$ cat src/rtl/sop_tt_check_pkg.sv
// Shared types and constants for the SOP truth-table checker.
// The checker drives all 8 {A,B,C} vectors into the gate and compares F against a reference mask.
package sop_tt_check_pkg;

   localparam int unsigned VEC_COUNT = 8;
   localparam int unsigned IDX_W     = 3;
   localparam int unsigned SETTLE_W  = 4;

   // Minterms 0,1,4 of F = B'(A'+C')
   localparam logic [VEC_COUNT-1:0] EXPECTED_DEFAULT = 8'h13;

   typedef enum logic [1:0] {
      IDLE,
      DRIVE,
      SAMPLE,
      DONE
   } state_e;

endpackage

$ cat src/rtl/sop_tt_vec_sequencer.sv
// Vector sequencer: owns the {A,B,C} index and the settle counter.
// It raises settled_o on the final DRIVE cycle of each vector.
module sop_tt_vec_sequencer
   import sop_tt_check_pkg::*;
#(
   parameter int unsigned SETTLE_CYCLES = 1
) (
   input  logic             clk_i,
   input  logic             rst_i,
   input  logic             clear_i,
   input  logic             drive_i,
   input  logic             sample_i,
   output logic [IDX_W-1:0] idx_o,
   output logic             settled_o,
   output logic             last_o
);

   localparam logic [SETTLE_W-1:0] SETTLE_LAST = SETTLE_W'(SETTLE_CYCLES - 1);
   localparam logic [IDX_W-1:0]    IDX_LAST    = IDX_W'(VEC_COUNT - 1);

   logic [IDX_W-1:0]    idx_q, idx_d;
   logic [SETTLE_W-1:0] cnt_q, cnt_d;

   // The index stops at the last vector so the gate inputs stay at 3'b111 after a sweep.
   always_comb begin
      idx_d = idx_q;
      cnt_d = cnt_q;
      if (clear_i) begin
         idx_d = '0;
         cnt_d = '0;
      end else if (drive_i) begin
         cnt_d = cnt_q + SETTLE_W'(1);
      end else if (sample_i) begin
         cnt_d = '0;
         if (idx_q != IDX_LAST) begin
            idx_d = idx_q + IDX_W'(1);
         end
      end
   end

   always_ff @(posedge clk_i or posedge rst_i) begin
      if (rst_i) begin
         idx_q <= '0;
         cnt_q <= '0;
      end else begin
         idx_q <= idx_d;
         cnt_q <= cnt_d;
      end
   end

   assign idx_o     = idx_q;
   assign settled_o = drive_i && (cnt_q == SETTLE_LAST);
   assign last_o    = (idx_q == IDX_LAST);

endmodule

$ cat config.mk
export PLATFORM = asap7
export DESIGN_NAME = sop_tt_vec_sequencer
export DESIGN_NICKNAME = d
export VERILOG_FILES = /design/src/rtl/sop_tt_check_pkg.sv /design/src/rtl/sop_tt_vec_sequencer.sv
export SDC_FILE = /design/constraint.sdc
export NUM_CORES = 1
export LEC_CHECK = 0
export BUFFER_PORTS_ARGS = -buffer_cell BUFx4_ASAP7_75t_R
export CAP_MARGIN = 20
export CORE_MARGIN = 2
export CORE_UTILIZATION = 35
export CORNER = TC
export CTS_CLUSTER_DIAMETER = 8
export DETAILED_ROUTE_END_ITERATION = 12
export SLEW_MARGIN = 0
export SYNTH_ARGS = -nofsm -noshare
export SYNTH_HDL_FRONTEND = slang
export SYNTH_SLANG_ARGS = --single-unit
export TNS_END_PERCENT = 50
$ cat constraint.sdc
# times in ps, capacitances in fF
create_clock -name clk_i -period 283 [get_ports clk_i]
set_input_delay 70.75 -clock clk_i [delete_from_list [all_inputs] [get_ports clk_i]]
set_output_delay 70.75 -clock clk_i [all_outputs]
set_load 1 [all_outputs]
; Word level (Yosys, flattened, before mapping)
; Index checks and enable logic that the tools add are counted.
[op_classes]
add_sub_neg = 2
n_mul = 0
div = 0
order_cmp = 0
eq_ne = 3
shift = 0
mux = 7
bitwise = 0
reduce_logical = 6
[ops]
columns = op, count
row1 = two-way mux 3 bit, 4
row2 = two-way mux 4 bit, 3
row3 = adder 4 x 1 -> 4 bit (second input constant), 1
row4 = logical NOT 4 bit, 1
row5 = nonzero test 2 bit, 2
row6 = adder 3 x 1 -> 3 bit (second input constant), 1
row7 = equality test 3 bit (second input constant), 1
row8 = != test 3 bit (second input constant), 1
row9 = AND reduction 3 bit, 1
row10 = nonzero test 3 bit, 1
row11 = != test 2 bit (second input constant), 1
row12 = logical AND 1 bit, 1
[totals]
ff_bits = 7
latch_bits = 0
mem_bits_rw = 0
rom_bits = 0
inputBits = 5
wordCells = 20
mem_count = 0

; Depth between registers and ports, before layout
; Gate-level depths: netlist of the first run.
[depth]
ltp_word = 5
depth_mapped = 4

; Worst setup path after synthesis of the first run
; Ideal clock, no wire load.
[synth_timing]
path_kind = input port to output port
startpoint = input drive_i
endpoint = output settled_o
arrival_ps = 129.3
t_required_ps = 212.2
path_slack_ps = 82.9
stages = 2
cell_sequence = BUFx6f AND5x1
[synth_via]
elab_chain_len = 1
[synth_rtl]
columns = item, line
row1 = start: declaration, sop_tt_vec_sequencer.sv:11  ; input logic drive_i,
row2 = logical AND 1 bit, sop_tt_vec_sequencer.sv:52  ; assign settled_o = drive_i && (cnt_q == SETTLE_LAST);
row3 = end: declaration, sop_tt_vec_sequencer.sv:14  ; output logic settled_o,
; Every way passes these cells.

; Worst setup path after layout of the first run
[layout_timing]
startpoint = register cnt_q[0]
endpoint = output settled_o
[layout_via]
elab_chain_len = 2
[layout_rtl]
columns = item, line
row1 = start: declaration, sop_tt_vec_sequencer.sv:22  ; logic [SETTLE_W-1:0] cnt_q, cnt_d;
row2 = start signal: assignment, sop_tt_vec_sequencer.sv:47  ; cnt_q <= cnt_d;
row3 = logical NOT 4 bit, sop_tt_vec_sequencer.sv:52
row4 = logical AND 1 bit, sop_tt_vec_sequencer.sv:52
; Every way passes these cells.

==> run summary, run 1 <==
Fmax -> 3.862 GHz
Syn Std Cell Area -> 6.255 um^2
Share of cells above drive strength 1 -> 31.75%
Clock buffer count from CTS -> 3
I/O Pins -> 10
Fin util -> 49.52%
Clock share of power -> 45.7%
Crit path DAT -> 188 ps
DR WL/cell -> 1.215 um
Final Max Tran Viols -> 0
M2 Wirelength -> 45 um
Most frequent cells in the layout -> BUFx4 (9), INVx1 (8), DFFASRHQNx1 (7), TIEHIx1 (7)
Worst VDD drop -> 0.002056 V
Largest fanout on the critical path -> 6
# rows -> 15
Reg2reg setup slack -> 108 ps
Setup TNS -> 0 ps
Routed Antenna Nets -> 0
Design Area, Final -> 8.340 um^2
Combinational share of power -> 18.6%
Pwr/cell area -> 6719 mW/mm^2
Cell Area, Placed -> 8.048 um^2
M4 WL post-DR -> 10 um
P_int -> 37.67 uW
Post-route clock skew -> 1.964 ps
CTS root buffer -> BUFx2
Via/cell ratio -> 4.796
CTS tree -> done
Min Clock Period, post-route -> 259.0 ps
DIE AREA -> 67.68 um^2
Layout area overhead -> 33.33%
Sw power -> 18.36 uW
Critical path endpoint category -> output port
DRT Pass-1 Iters -> 2
Crit start category -> register
Register area share after synthesis -> 42.42%
DRC Markers -> 0
Die Span X -> 8.227 um
CTS Buffer Depth -> 2
Largest net degree at the start of global routing -> 10
Worst Hold Class -> input port to async pin
Register bit total from synthesis -> 7
RSZ-0062 raised after global routing -> false
Leak -> 5.666 nW
Max H-tree Level -> 1
Fillers -> 98
Switching Fraction -> 32.77%
Commonest non-fill, non-tap cell in the layout -> BUFx4
Syn Inst Count -> 46
Post-CTS Setup Inserts -> 0
Post_cts resized -> 0
Worst slack, placed -> 44.77 ps
Slew of the pin with the lowest slew margin -> 59.88 ps
CTS Sinks -> 7
Die Height -> 8.227 um
Vias in the first global route -> 432
Status -> finished, final reports clean
Synth unique cells -> 22
Final nets -> 69
# hold bufs at CTS -> 0
Flop pwr share -> 35.7%
DRC marker count from the first detailed-route iteration -> 19
Total global routing overflow -> 0
ANT cells -> 0
First-pass GRT wire length -> 188 um
Core area -> 16.84 um^2
Initial Util -> 37.14%
Relative slew margins -> 81.29%
Worst hold margin -> 50.02 ps
Critical path class -> register to output port
Port Buffers -> 9
GRT Overall Usage -> 2.293%
Hpwl dp -> 91.40 um
Period utilisation layout -> 91.50%
Final setup margin -> 24.04 ps
Clock-pin slew on the worst setup and hold paths -> 16 ps
Max-cap violations -> 0
Synth warn -> 1
Clock latency on the worst-skew pair -> 37 ps
Post-Syn Area per Cell -> 0.1360 um^2
GPL Wtd Cong -> 0.4887
CP Data Required Time -> 212 ps
Hold violation count in the final report -> 0
M3 wire len -> 51 um
Final wirelength -> 113 um
Final Setup Violations -> 0
Via count -> 446
==> per-stage QoR <==
step	power, mW	instances
after floorplan	0.02801	52
after global placement	0.03100	89
after detailed placement	0.03103	89
after CTS	0.05628	93
after global routing	0.05805	93
final	0.05604	93
==> sequential cells by signal, indices dropped and copies added, names as in the netlist <==
| signal | flops |
|---|---|
| cnt_q | 4 |
| idx_o | 3 |
==> worst max-delay path, stage by stage, from the launching register on <==
cell and delay [ps]:
DFFASRHQNx1 79, AND5x1 47, BUFx4 25
==> final timing paths <==
path | from | endpoint | depth (start not counted)
setup / recovery | cnt_q[0] | settled_o | 2
hold / removal | rst_i | cnt_q[3] | 2
setup reg to reg | idx_o[2] | idx_o[1] | 3
hold reg to reg | cnt_q[3] | cnt_q[3] | 1
max in group asynchronous | rst_i | idx_o[2] | 2
min in group clk_i | clear_i | cnt_q[1] | 2
==> cell families (layout without fill, tap and decap cells) <==
kind of cell	after synthesis	in the layout	share of synthesized area, %
other cells	1	7	0.6993
buf+inv	12	23	12.35
flops	7	7	42.42
compound gates	12	12	23.08
simple gates	14	14	21.45
==> synth_stat cells <==
library cell / instances / area [um^2]
INVx1: 8 / 0.3499
DFFASRHQNx1: 7 / 2.654
AOI21x1: 4 / 0.4666
AO21x1: 3 / 0.2624
OR3x1: 3 / 0.2624
NAND2x1: 2 / 0.1750
NOR2x1: 2 / 0.1750
OA211x2: 2 / 0.2333
OR4x1: 2 / 0.2041
AND3x1: 1 / 0.08748
AND5x1: 1 / 0.1166
AOI211x1: 1 / 0.1750
AOI221x1: 1 / 0.2041
BUFx5: 1 / 0.1166
BUFx6f: 1 / 0.1458
INVx3: 1 / 0.07290
INVx4: 1 / 0.08748
OA21x2: 1 / 0.1021
OR2x2: 1 / 0.08748
OR2x4: 1 / 0.1166
OR5x1: 1 / 0.1166
TIEHIx1: 1 / 0.04374
==> area by class of cell <==
cell class,count,area [um^2],share of cell area [%]
inverter,10,0.5103,6.119
timing repair buffer,9,0.9185,11.01
multi-input combinational,26,2.785,33.39
sequential,7,2.654,31.82
clock buffer,4,0.2916,3.497
tie,7,0.3062,3.671
tap,30,0.8748,10.49
==> metal layers <==
metal  share of wire (%)  GRT usage (%)  vias to the layer above
M7                     0              0                        -
M2                    40          4.541                      235
M3                    45          3.876                       22
M5                   5.3          1.715                        0
M6                     0              0                        0
M4                   8.8          1.270                        7
M1                     -              -                      182
==> power by group through the flow <==
stage               registers [mW]  logic (mW)  clock network, mW
floorplan                   0.0202     0.00777                  0
global placement            0.0205      0.0105                  0
detailed placement          0.0204      0.0106                  0
CTS                         0.0200      0.0106             0.0257
global route                0.0201      0.0110             0.0269
finish                      0.0200      0.0104             0.0256
No activity file was read; power rests on OpenSTA's default activity.
==> inputs of run 2 (changes only) <==
--- a/config.mk
+++ b/config.mk
@@ -7,11 +7,14 @@
 export LEC_CHECK = 0
 export BUFFER_PORTS_ARGS = -buffer_cell BUFx4_ASAP7_75t_R
 export CAP_MARGIN = 20
+export CELL_PAD_IN_SITES_DETAIL_PLACEMENT = 0
+export CELL_PAD_IN_SITES_GLOBAL_PLACEMENT = 1
 export CORE_MARGIN = 2
 export CORE_UTILIZATION = 35
 export CORNER = TC
 export CTS_CLUSTER_DIAMETER = 8
 export DETAILED_ROUTE_END_ITERATION = 12
+export PLACE_DENSITY_LB_ADDON = 0.1
 export SLEW_MARGIN = 0
 export SYNTH_ARGS = -nofsm -noshare
 export SYNTH_HDL_FRONTEND = slang
==> run 2 against run 1 <==
Global-route usage about the same. Sequential share of layout area unchanged. Critical path depth unchanged. Final area unchanged. Count of clock-buffer cells in the layout unchanged. Register-to-register slack about the same. Wire length increased by 5.3%. Via count increased by 0.45%. Die area unchanged. Critical path type unchanged. Critical endpoint unchanged. Largest cell class unchanged. Largest power group unchanged.
==> run summary, run 2 (synthesized netlist as in run 1, its figures left out) <==
Clock buffer count from CTS -> 3 (unchanged)
Via/cell ratio -> 4.817 (+0.45%)
Critical path endpoint category -> output port
P_int -> 37.67 uW (about the same)
# rows -> 15 (unchanged)
GRT Overall Usage -> 2.335% (+0.042 points)
DR WL/cell -> 1.280 um (+5.3%)
RSZ-0062 raised after global routing -> false
ANT cells -> 0 (unchanged)
Hpwl dp -> 94.40 um (+3.3%)
CTS root buffer -> BUFx2
DRT Pass-1 Iters -> 2 (unchanged)
DRC marker count from the first detailed-route iteration -> 18 (-1)
CTS tree -> done
Layout area overhead -> 33.33% (unchanged)
Initial Util -> 37.14% (unchanged)
Critical path class -> register to output port
CP Data Required Time -> 212 ps (about the same)
Clock latency on the worst-skew pair -> 37 ps (about the same)
Crit start category -> register
Post-CTS Setup Inserts -> 0 (unchanged)
Fmax -> 3.865 GHz (about the same)
# hold bufs at CTS -> 0 (unchanged)
Final nets -> 69 (unchanged)
Port Buffers -> 9 (unchanged)
Period utilisation layout -> 91.43% (about the same)
GPL Wtd Cong -> 0.5157 (+5.5%)
Number of flip-flops under the largest register name -> 4 (unchanged)
Final Max Tran Viols -> 0 (unchanged)
Leak -> 5.666 nW (unchanged)
Core area -> 16.84 um^2 (unchanged)
Vias in the first global route -> 468 (+8.3%)
Min Clock Period, post-route -> 258.8 ps (-0.2055 ps)
DIE AREA -> 67.68 um^2 (unchanged)
Commonest non-fill, non-tap cell in the layout -> BUFx4
Die Height -> 8.227 um (unchanged)
Flop pwr share -> 35.6% (about the same)
Clock-pin slew on the worst setup and hold paths -> 16 ps (about the same)
Hold violation count in the final report -> 0 (unchanged)
Most frequent cells in the layout -> BUFx4 (9), INVx1 (8), DFFASRHQNx1 (7), TIEHIx1 (7)
Share of cells above drive strength 1 -> 31.75% (unchanged)
Largest net degree at the start of global routing -> 10 (unchanged)
Total global routing overflow -> 0 (unchanged)
Combinational share of power -> 18.6% (about the same)
Crit path DAT -> 188 ps (about the same)
Reg with most FFs -> cnt_q
Switching Fraction -> 33.02% (+0.25 points)
Final wirelength -> 119 um (+5.3%)
Sw power -> 18.58 uW (+1.2%)
DRC Markers -> 0 (unchanged)
Die Span X -> 8.227 um (unchanged)
Relative slew margins -> 81.50% (+0.21 points)
I/O Pins -> 10 (unchanged)
Worst VDD drop -> 0.001120 V (-46%)
Slew of the pin with the lowest slew margin -> 59.19 ps (-0.6837 ps)
CTS Buffer Depth -> 2 (unchanged)
Worst Hold Class -> input port to async pin
Pwr/cell area -> 6745 mW/mm^2 (+0.38%)
Clock share of power -> 45.8% (about the same)
Status -> finished, final reports clean
Fin util -> 49.52% (unchanged)
Setup TNS -> 0 ps (unchanged)
Max-cap violations -> 0 (unchanged)
Post_cts resized -> 0 (unchanged)
Via count -> 448 (+0.45%)
Largest fanout on the critical path -> 6 (unchanged)
Routed Antenna Nets -> 0 (unchanged)
CTS Sinks -> 7 (unchanged)
Final Setup Violations -> 0 (unchanged)
Max H-tree Level -> 1 (unchanged)
First-pass GRT wire length -> 196 um (+4.3%)
Post-route clock skew -> 1.345 ps (-0.6193 ps)
## run 2: final cells by class
type / count / area (um^2)
Tap cell: 30 / 0.8748
Tie cell: 7 / 0.3062
Fill cell: 109 / 8.500
Sequential cell: 7 / 2.654
Clock buffer: 4 / 0.2916
Inverter: 10 / 0.5103
Multi-Input combinational cell: 26 / 2.785
Timing Repair Buffer: 9 / 0.9185
## run 2: through the flow
step | setup WS (ps) | cell area (um^2) | instances | hold WS [ps] | total power [mW]
after floorplan | 82.90 | 6.517 | 52 | 64.15 | 0.02801
after CTS | 22.56 | 8.340 | 93 | 50.66 | 0.05658
final | 24.25 | 8.340 | 93 | 49.55 | 0.05625
after detailed placement | 44.40 | 8.048 | 89 | 68.02 | 0.03103
after global placement | 44.87 | 8.048 | 89 | 67.51 | 0.03110
after global routing | 17.87 | 8.340 | 93 | 50.11 | 0.05815
## run 2: final timing paths
check	startpoint	end	slack, ps	cells after the start
max	cnt_q[0]	settled_o	24	2
min	rst_i	cnt_q[2]	50	2
max reg2reg	idx_o[2]	idx_o[1]	109	3
min reg2reg	cnt_q[3]	cnt_q[3]	68	1
max in group asynchronous	rst_i	idx_o[2]	217	2
min in group clk_i	clear_i	cnt_q[1]	53	2
## run 2: power by group through the flow
stage,clock network [mW],registers (mW),logic (mW)
6_report,0.0258,0.0200,0.0105
5_1_grt,0.0270,0.0201,0.0110
4_1_cts,0.0259,0.0200,0.0106
3_5_place_dp,0,0.0205,0.0106
3_3_place_gp,0,0.0205,0.0106
2_1_floorplan,0,0.0202,0.00777
## run 2: layer usage
layer  vias to the layer above  routed length, um  track usage, %
M6                           0                  0               0
M7                           -                  0               0
M2                         240                 48           4.277
M1                         182                  -               -
M4                           8                 10           1.511
M5                           0                  6           1.286
M3                          18                 53           4.423
## run 2: worst max-delay path, stage by stage (launching register included)
cell,delay [ps]
DFFASRHQNx1,78
AND5x1,47
BUFx4,25
==> inputs of run 3 (changes only) <==
--- a/config.mk
+++ b/config.mk
@@ -5,6 +5,7 @@
 export SDC_FILE = /design/constraint.sdc
 export NUM_CORES = 1
 export LEC_CHECK = 0
+export ABC_AREA = 1
 export BUFFER_PORTS_ARGS = -buffer_cell BUFx4_ASAP7_75t_R
 export CAP_MARGIN = 20
 export CELL_PAD_IN_SITES_DETAIL_PLACEMENT = 0
==> run 3 against run 2 <==
Core utilization is 2.0 points higher. Fmax is 1.9% lower. Clock power hardly changed. Sequential share of layout area is 2.0 points lower. Die area is 2.5% higher. Count of clock-buffer cells in the layout stayed put. Combinational power is 120% higher. Non-clock buffer count stayed put. Area after synthesis is 4.9% higher. Critical path depth is 1 higher. Critical path type unchanged. Largest cell class unchanged.
==> run summary, run 3 <==
Critical path endpoint category -> output port
Worst r2r path cells -> 3 (unchanged)
Number of flip-flops under the largest register name -> 4 (unchanged)
Commonest non-fill, non-tap cell in the layout -> BUFx4
Top FF cell, synth -> DFFASRHQNx1
Max-cap violations -> 0 (unchanged)
Via/cell ratio -> 4.412 (-8.4%)
Reg with most FFs -> cnt_q
Sw power -> 27.86 uW (+50%)
Clock-pin slew on the worst setup and hold paths -> 16 ps (about the same)
DRC Markers -> 0 (unchanged)
# rows -> 15 (unchanged)
Largest area contributor in the netlist -> DFFASRHQNx1
Register bit total from synthesis -> 7 (unchanged)
Final Setup Violations -> 0 (unchanged)
CTS root buffer -> BUFx2
CP Data Required Time -> 212 ps (about the same)
Routed Antenna Nets -> 0 (unchanged)
Post-CTS Setup Inserts -> 0 (unchanged)
Initial Util -> 37.98% (+0.83 points)
RSZ-0062 raised after global routing -> false
Clock latency on the worst-skew pair -> 37 ps (about the same)
Final nets -> 73 (+5.8%)
Syn Inst Count -> 48 (+4.3%)
Largest fanout on the critical path -> 4 (-2)
Crit start category -> register
Final Max Tran Viols -> 0 (unchanged)
Worst Hold Class -> input port to async pin
Clock share of power -> 32.7% (-13 points)
Critical path class -> register to output port
Fmax -> 3.793 GHz (-1.9%)
Synth warn -> 1 (unchanged)
Final wirelength -> 113 um (-5.0%)
Post-route clock skew -> 1.693 ps (+0.3485 ps)
Via count -> 428 (-4.5%)
Largest net degree at the start of global routing -> 8 (-2)
P_int -> 51.03 uW (+35%)
Total global routing overflow -> 0 (unchanged)
Worst VDD drop -> 0.001855 V (+66%)
Reg2Reg Capture Point -> cnt_q[1]
Crit path DAT -> 193 ps (+5 ps)
First-pass GRT wire length -> 192 um (-2.0%)
DIE AREA -> 69.37 um^2 (+2.5%)
Post-Syn Area per Cell -> 0.1367 um^2 (+0.52%)
ANT cells -> 0 (unchanged)
Flop pwr share -> 37.7% (+2.1 points)
Layout area overhead -> 35.78%
DRT Pass-1 Iters -> 2 (unchanged)
FF-to-FF Start -> cnt_q[0]
GPL Wtd Cong -> 0.4998 (-3.1%)
Register area share after synthesis -> 40.44% (-2.0 points)
Die Span X -> 8.329 um (+1.2%)
Max H-tree Level -> 1 (unchanged)
# hold bufs at CTS -> 0 (unchanged)
GRT Overall Usage -> 2.296% (-0.038 points)
Status -> finished, final reports clean
Switching Fraction -> 35.31% (+2.3 points)
Period utilisation layout -> 93.16% (+1.7 points)
Core area -> 17.28 um^2 (+2.6%)
CTS Buffer Depth -> 2 (unchanged)
Pwr/cell area -> 8856 mW/mm^2 (+31%)
Post-synth top cells -> DFFASRHQNx1 (7), INVx1 (5), INVx2 (5), NAND2x1 (5), OAI21x1 (4)
Min Clock Period, post-route -> 263.6 ps (+4.896 ps)
Vias in the first global route -> 433 (-7.5%)
CTS tree -> done
I/O Pins -> 10 (unchanged)
CTS Sinks -> 7 (unchanged)
Relative slew margins -> 80.14% (-1.4 points)
Port Buffers -> 9 (unchanged)
Combinational share of power -> 29.6% (+11 points)
Final setup margin -> 19.35 ps (-4.896 ps)
Hpwl dp -> 99.10 um (+5.0%)
Setup TNS -> 0 ps (unchanged)
Worst slack, placed -> 58.81 ps (+14.41 ps)
Clock buffer count from CTS -> 3 (unchanged)
DR WL/cell -> 1.165 um (-9.0%)
Post_cts resized -> 0 (unchanged)
Die Height -> 8.329 um (+1.2%)
Slew of the pin with the lowest slew margin -> 63.57 ps (+4.373 ps)
Synth top area share -> 40.44% (-2.0 points)
Top-count cell post-synth -> DFFASRHQNx1
Leak -> 6.380 nW (+13%)
Synth area leaders -> DFFASRHQNx1 (40%), OAI21x1 (7.1%), NAND2x1 (6.7%), NAND2x2 (6.7%), NOR2x2 (6.7%)
CP startpoint -> cnt_q[0]
Synth unique cells -> 20 (-9.1%)
FFs w/ async S/R, synth -> 100.0% (unchanged)
Most frequent cells in the layout -> BUFx4 (9), DFFASRHQNx1 (7), TIEHIx1 (7)
DRC marker count from the first detailed-route iteration -> 14 (-4)
Reg2reg setup slack -> 112 ps (+3 ps)
Hold violation count in the final report -> 0 (unchanged)
Share of cells above drive strength 1 -> 41.79% (+10 points)
Syn Std Cell Area -> 6.561 um^2 (+4.9%)
Worst Setup EP -> settled_o
==> run 3: final cells by class <==
cell class	instances	area [um^2]
tie	7	0.3062
timing repair buffer	9	0.9185
inverter	11	0.5978
multi-input combinational	29	3.266
tap	30	0.8748
fill	104	8.369
clock buffer	4	0.2916
sequential	7	2.654
==> run 3: cell families (layout without fill, tap and decap cells) <==
family | after synthesis | after routing | synth area share (%)
buffers and inverters | 11 | 24 | 9.111
flip-flops | 7 | 7 | 40.44
AND/OR/NAND/NOR | 20 | 20 | 34.44
other | 1 | 7 | 0.6667
AO/OA/AOI/OAI | 9 | 9 | 15.33
==> run 3: worst min path at each step <==
stage | to | slack (ps) | depth (start not counted) | start
floorplan | cnt_q[3] | 57 | 1 | cnt_q[3]
global placement | cnt_q[3] | 60 | 1 | cnt_q[3]
detailed placement | cnt_q[3] | 61 | 1 | cnt_q[3]
CTS | idx_o[2] | 50 | 2 | rst_i
global route | idx_o[2] | 50 | 2 | rst_i
finish | idx_o[2] | 51 | 2 | rst_i
==> run 3: per-layer routing <==
metal  track usage (%)  wire (um)  vias to the layer above
M2               4.621         46                      221
M1                   -          -                      178
M3               3.944         51                       20
M7                   0          0                        -
M4               1.667         10                        9
M6                   0          0                        0
M5               1.145          4                        0
==> run 3: metrics by stage <==
step	instances	utilization [%]	area, um^2	hold WS (ps)	power [mW]
final	97	51.56	8.908	51.03	0.07889
after global routing	97	51.56	8.908	49.91	0.08240
after CTS	97	51.56	8.908	50.28	0.07965
after detailed placement	93	49.87	8.617	60.51	0.05371
after global placement	93	49.87	8.617	60.14	0.05383
after floorplan	54	-	6.823	57.48	0.04623
==> run 3: power by group through the flow <==
| stage | Clock [mW] | Combinational [mW] | Sequential, mW |
|---|---|---|---|
| final | 0.0258 | 0.0233 | 0.0298 |
| after detailed placement | 0 | 0.0235 | 0.0302 |
| after global routing | 0.0277 | 0.0247 | 0.0300 |
| after floorplan | 0 | 0.0164 | 0.0298 |
| after CTS | 0.0263 | 0.0236 | 0.0298 |
| after global placement | 0 | 0.0235 | 0.0303 |
==> run 3: worst max-delay path, cell delays in order, from the launching register on <==
cell         delay, ps
DFFASRHQNx1         75
AND2x2              28
AND4x1              27
BUFx4               25
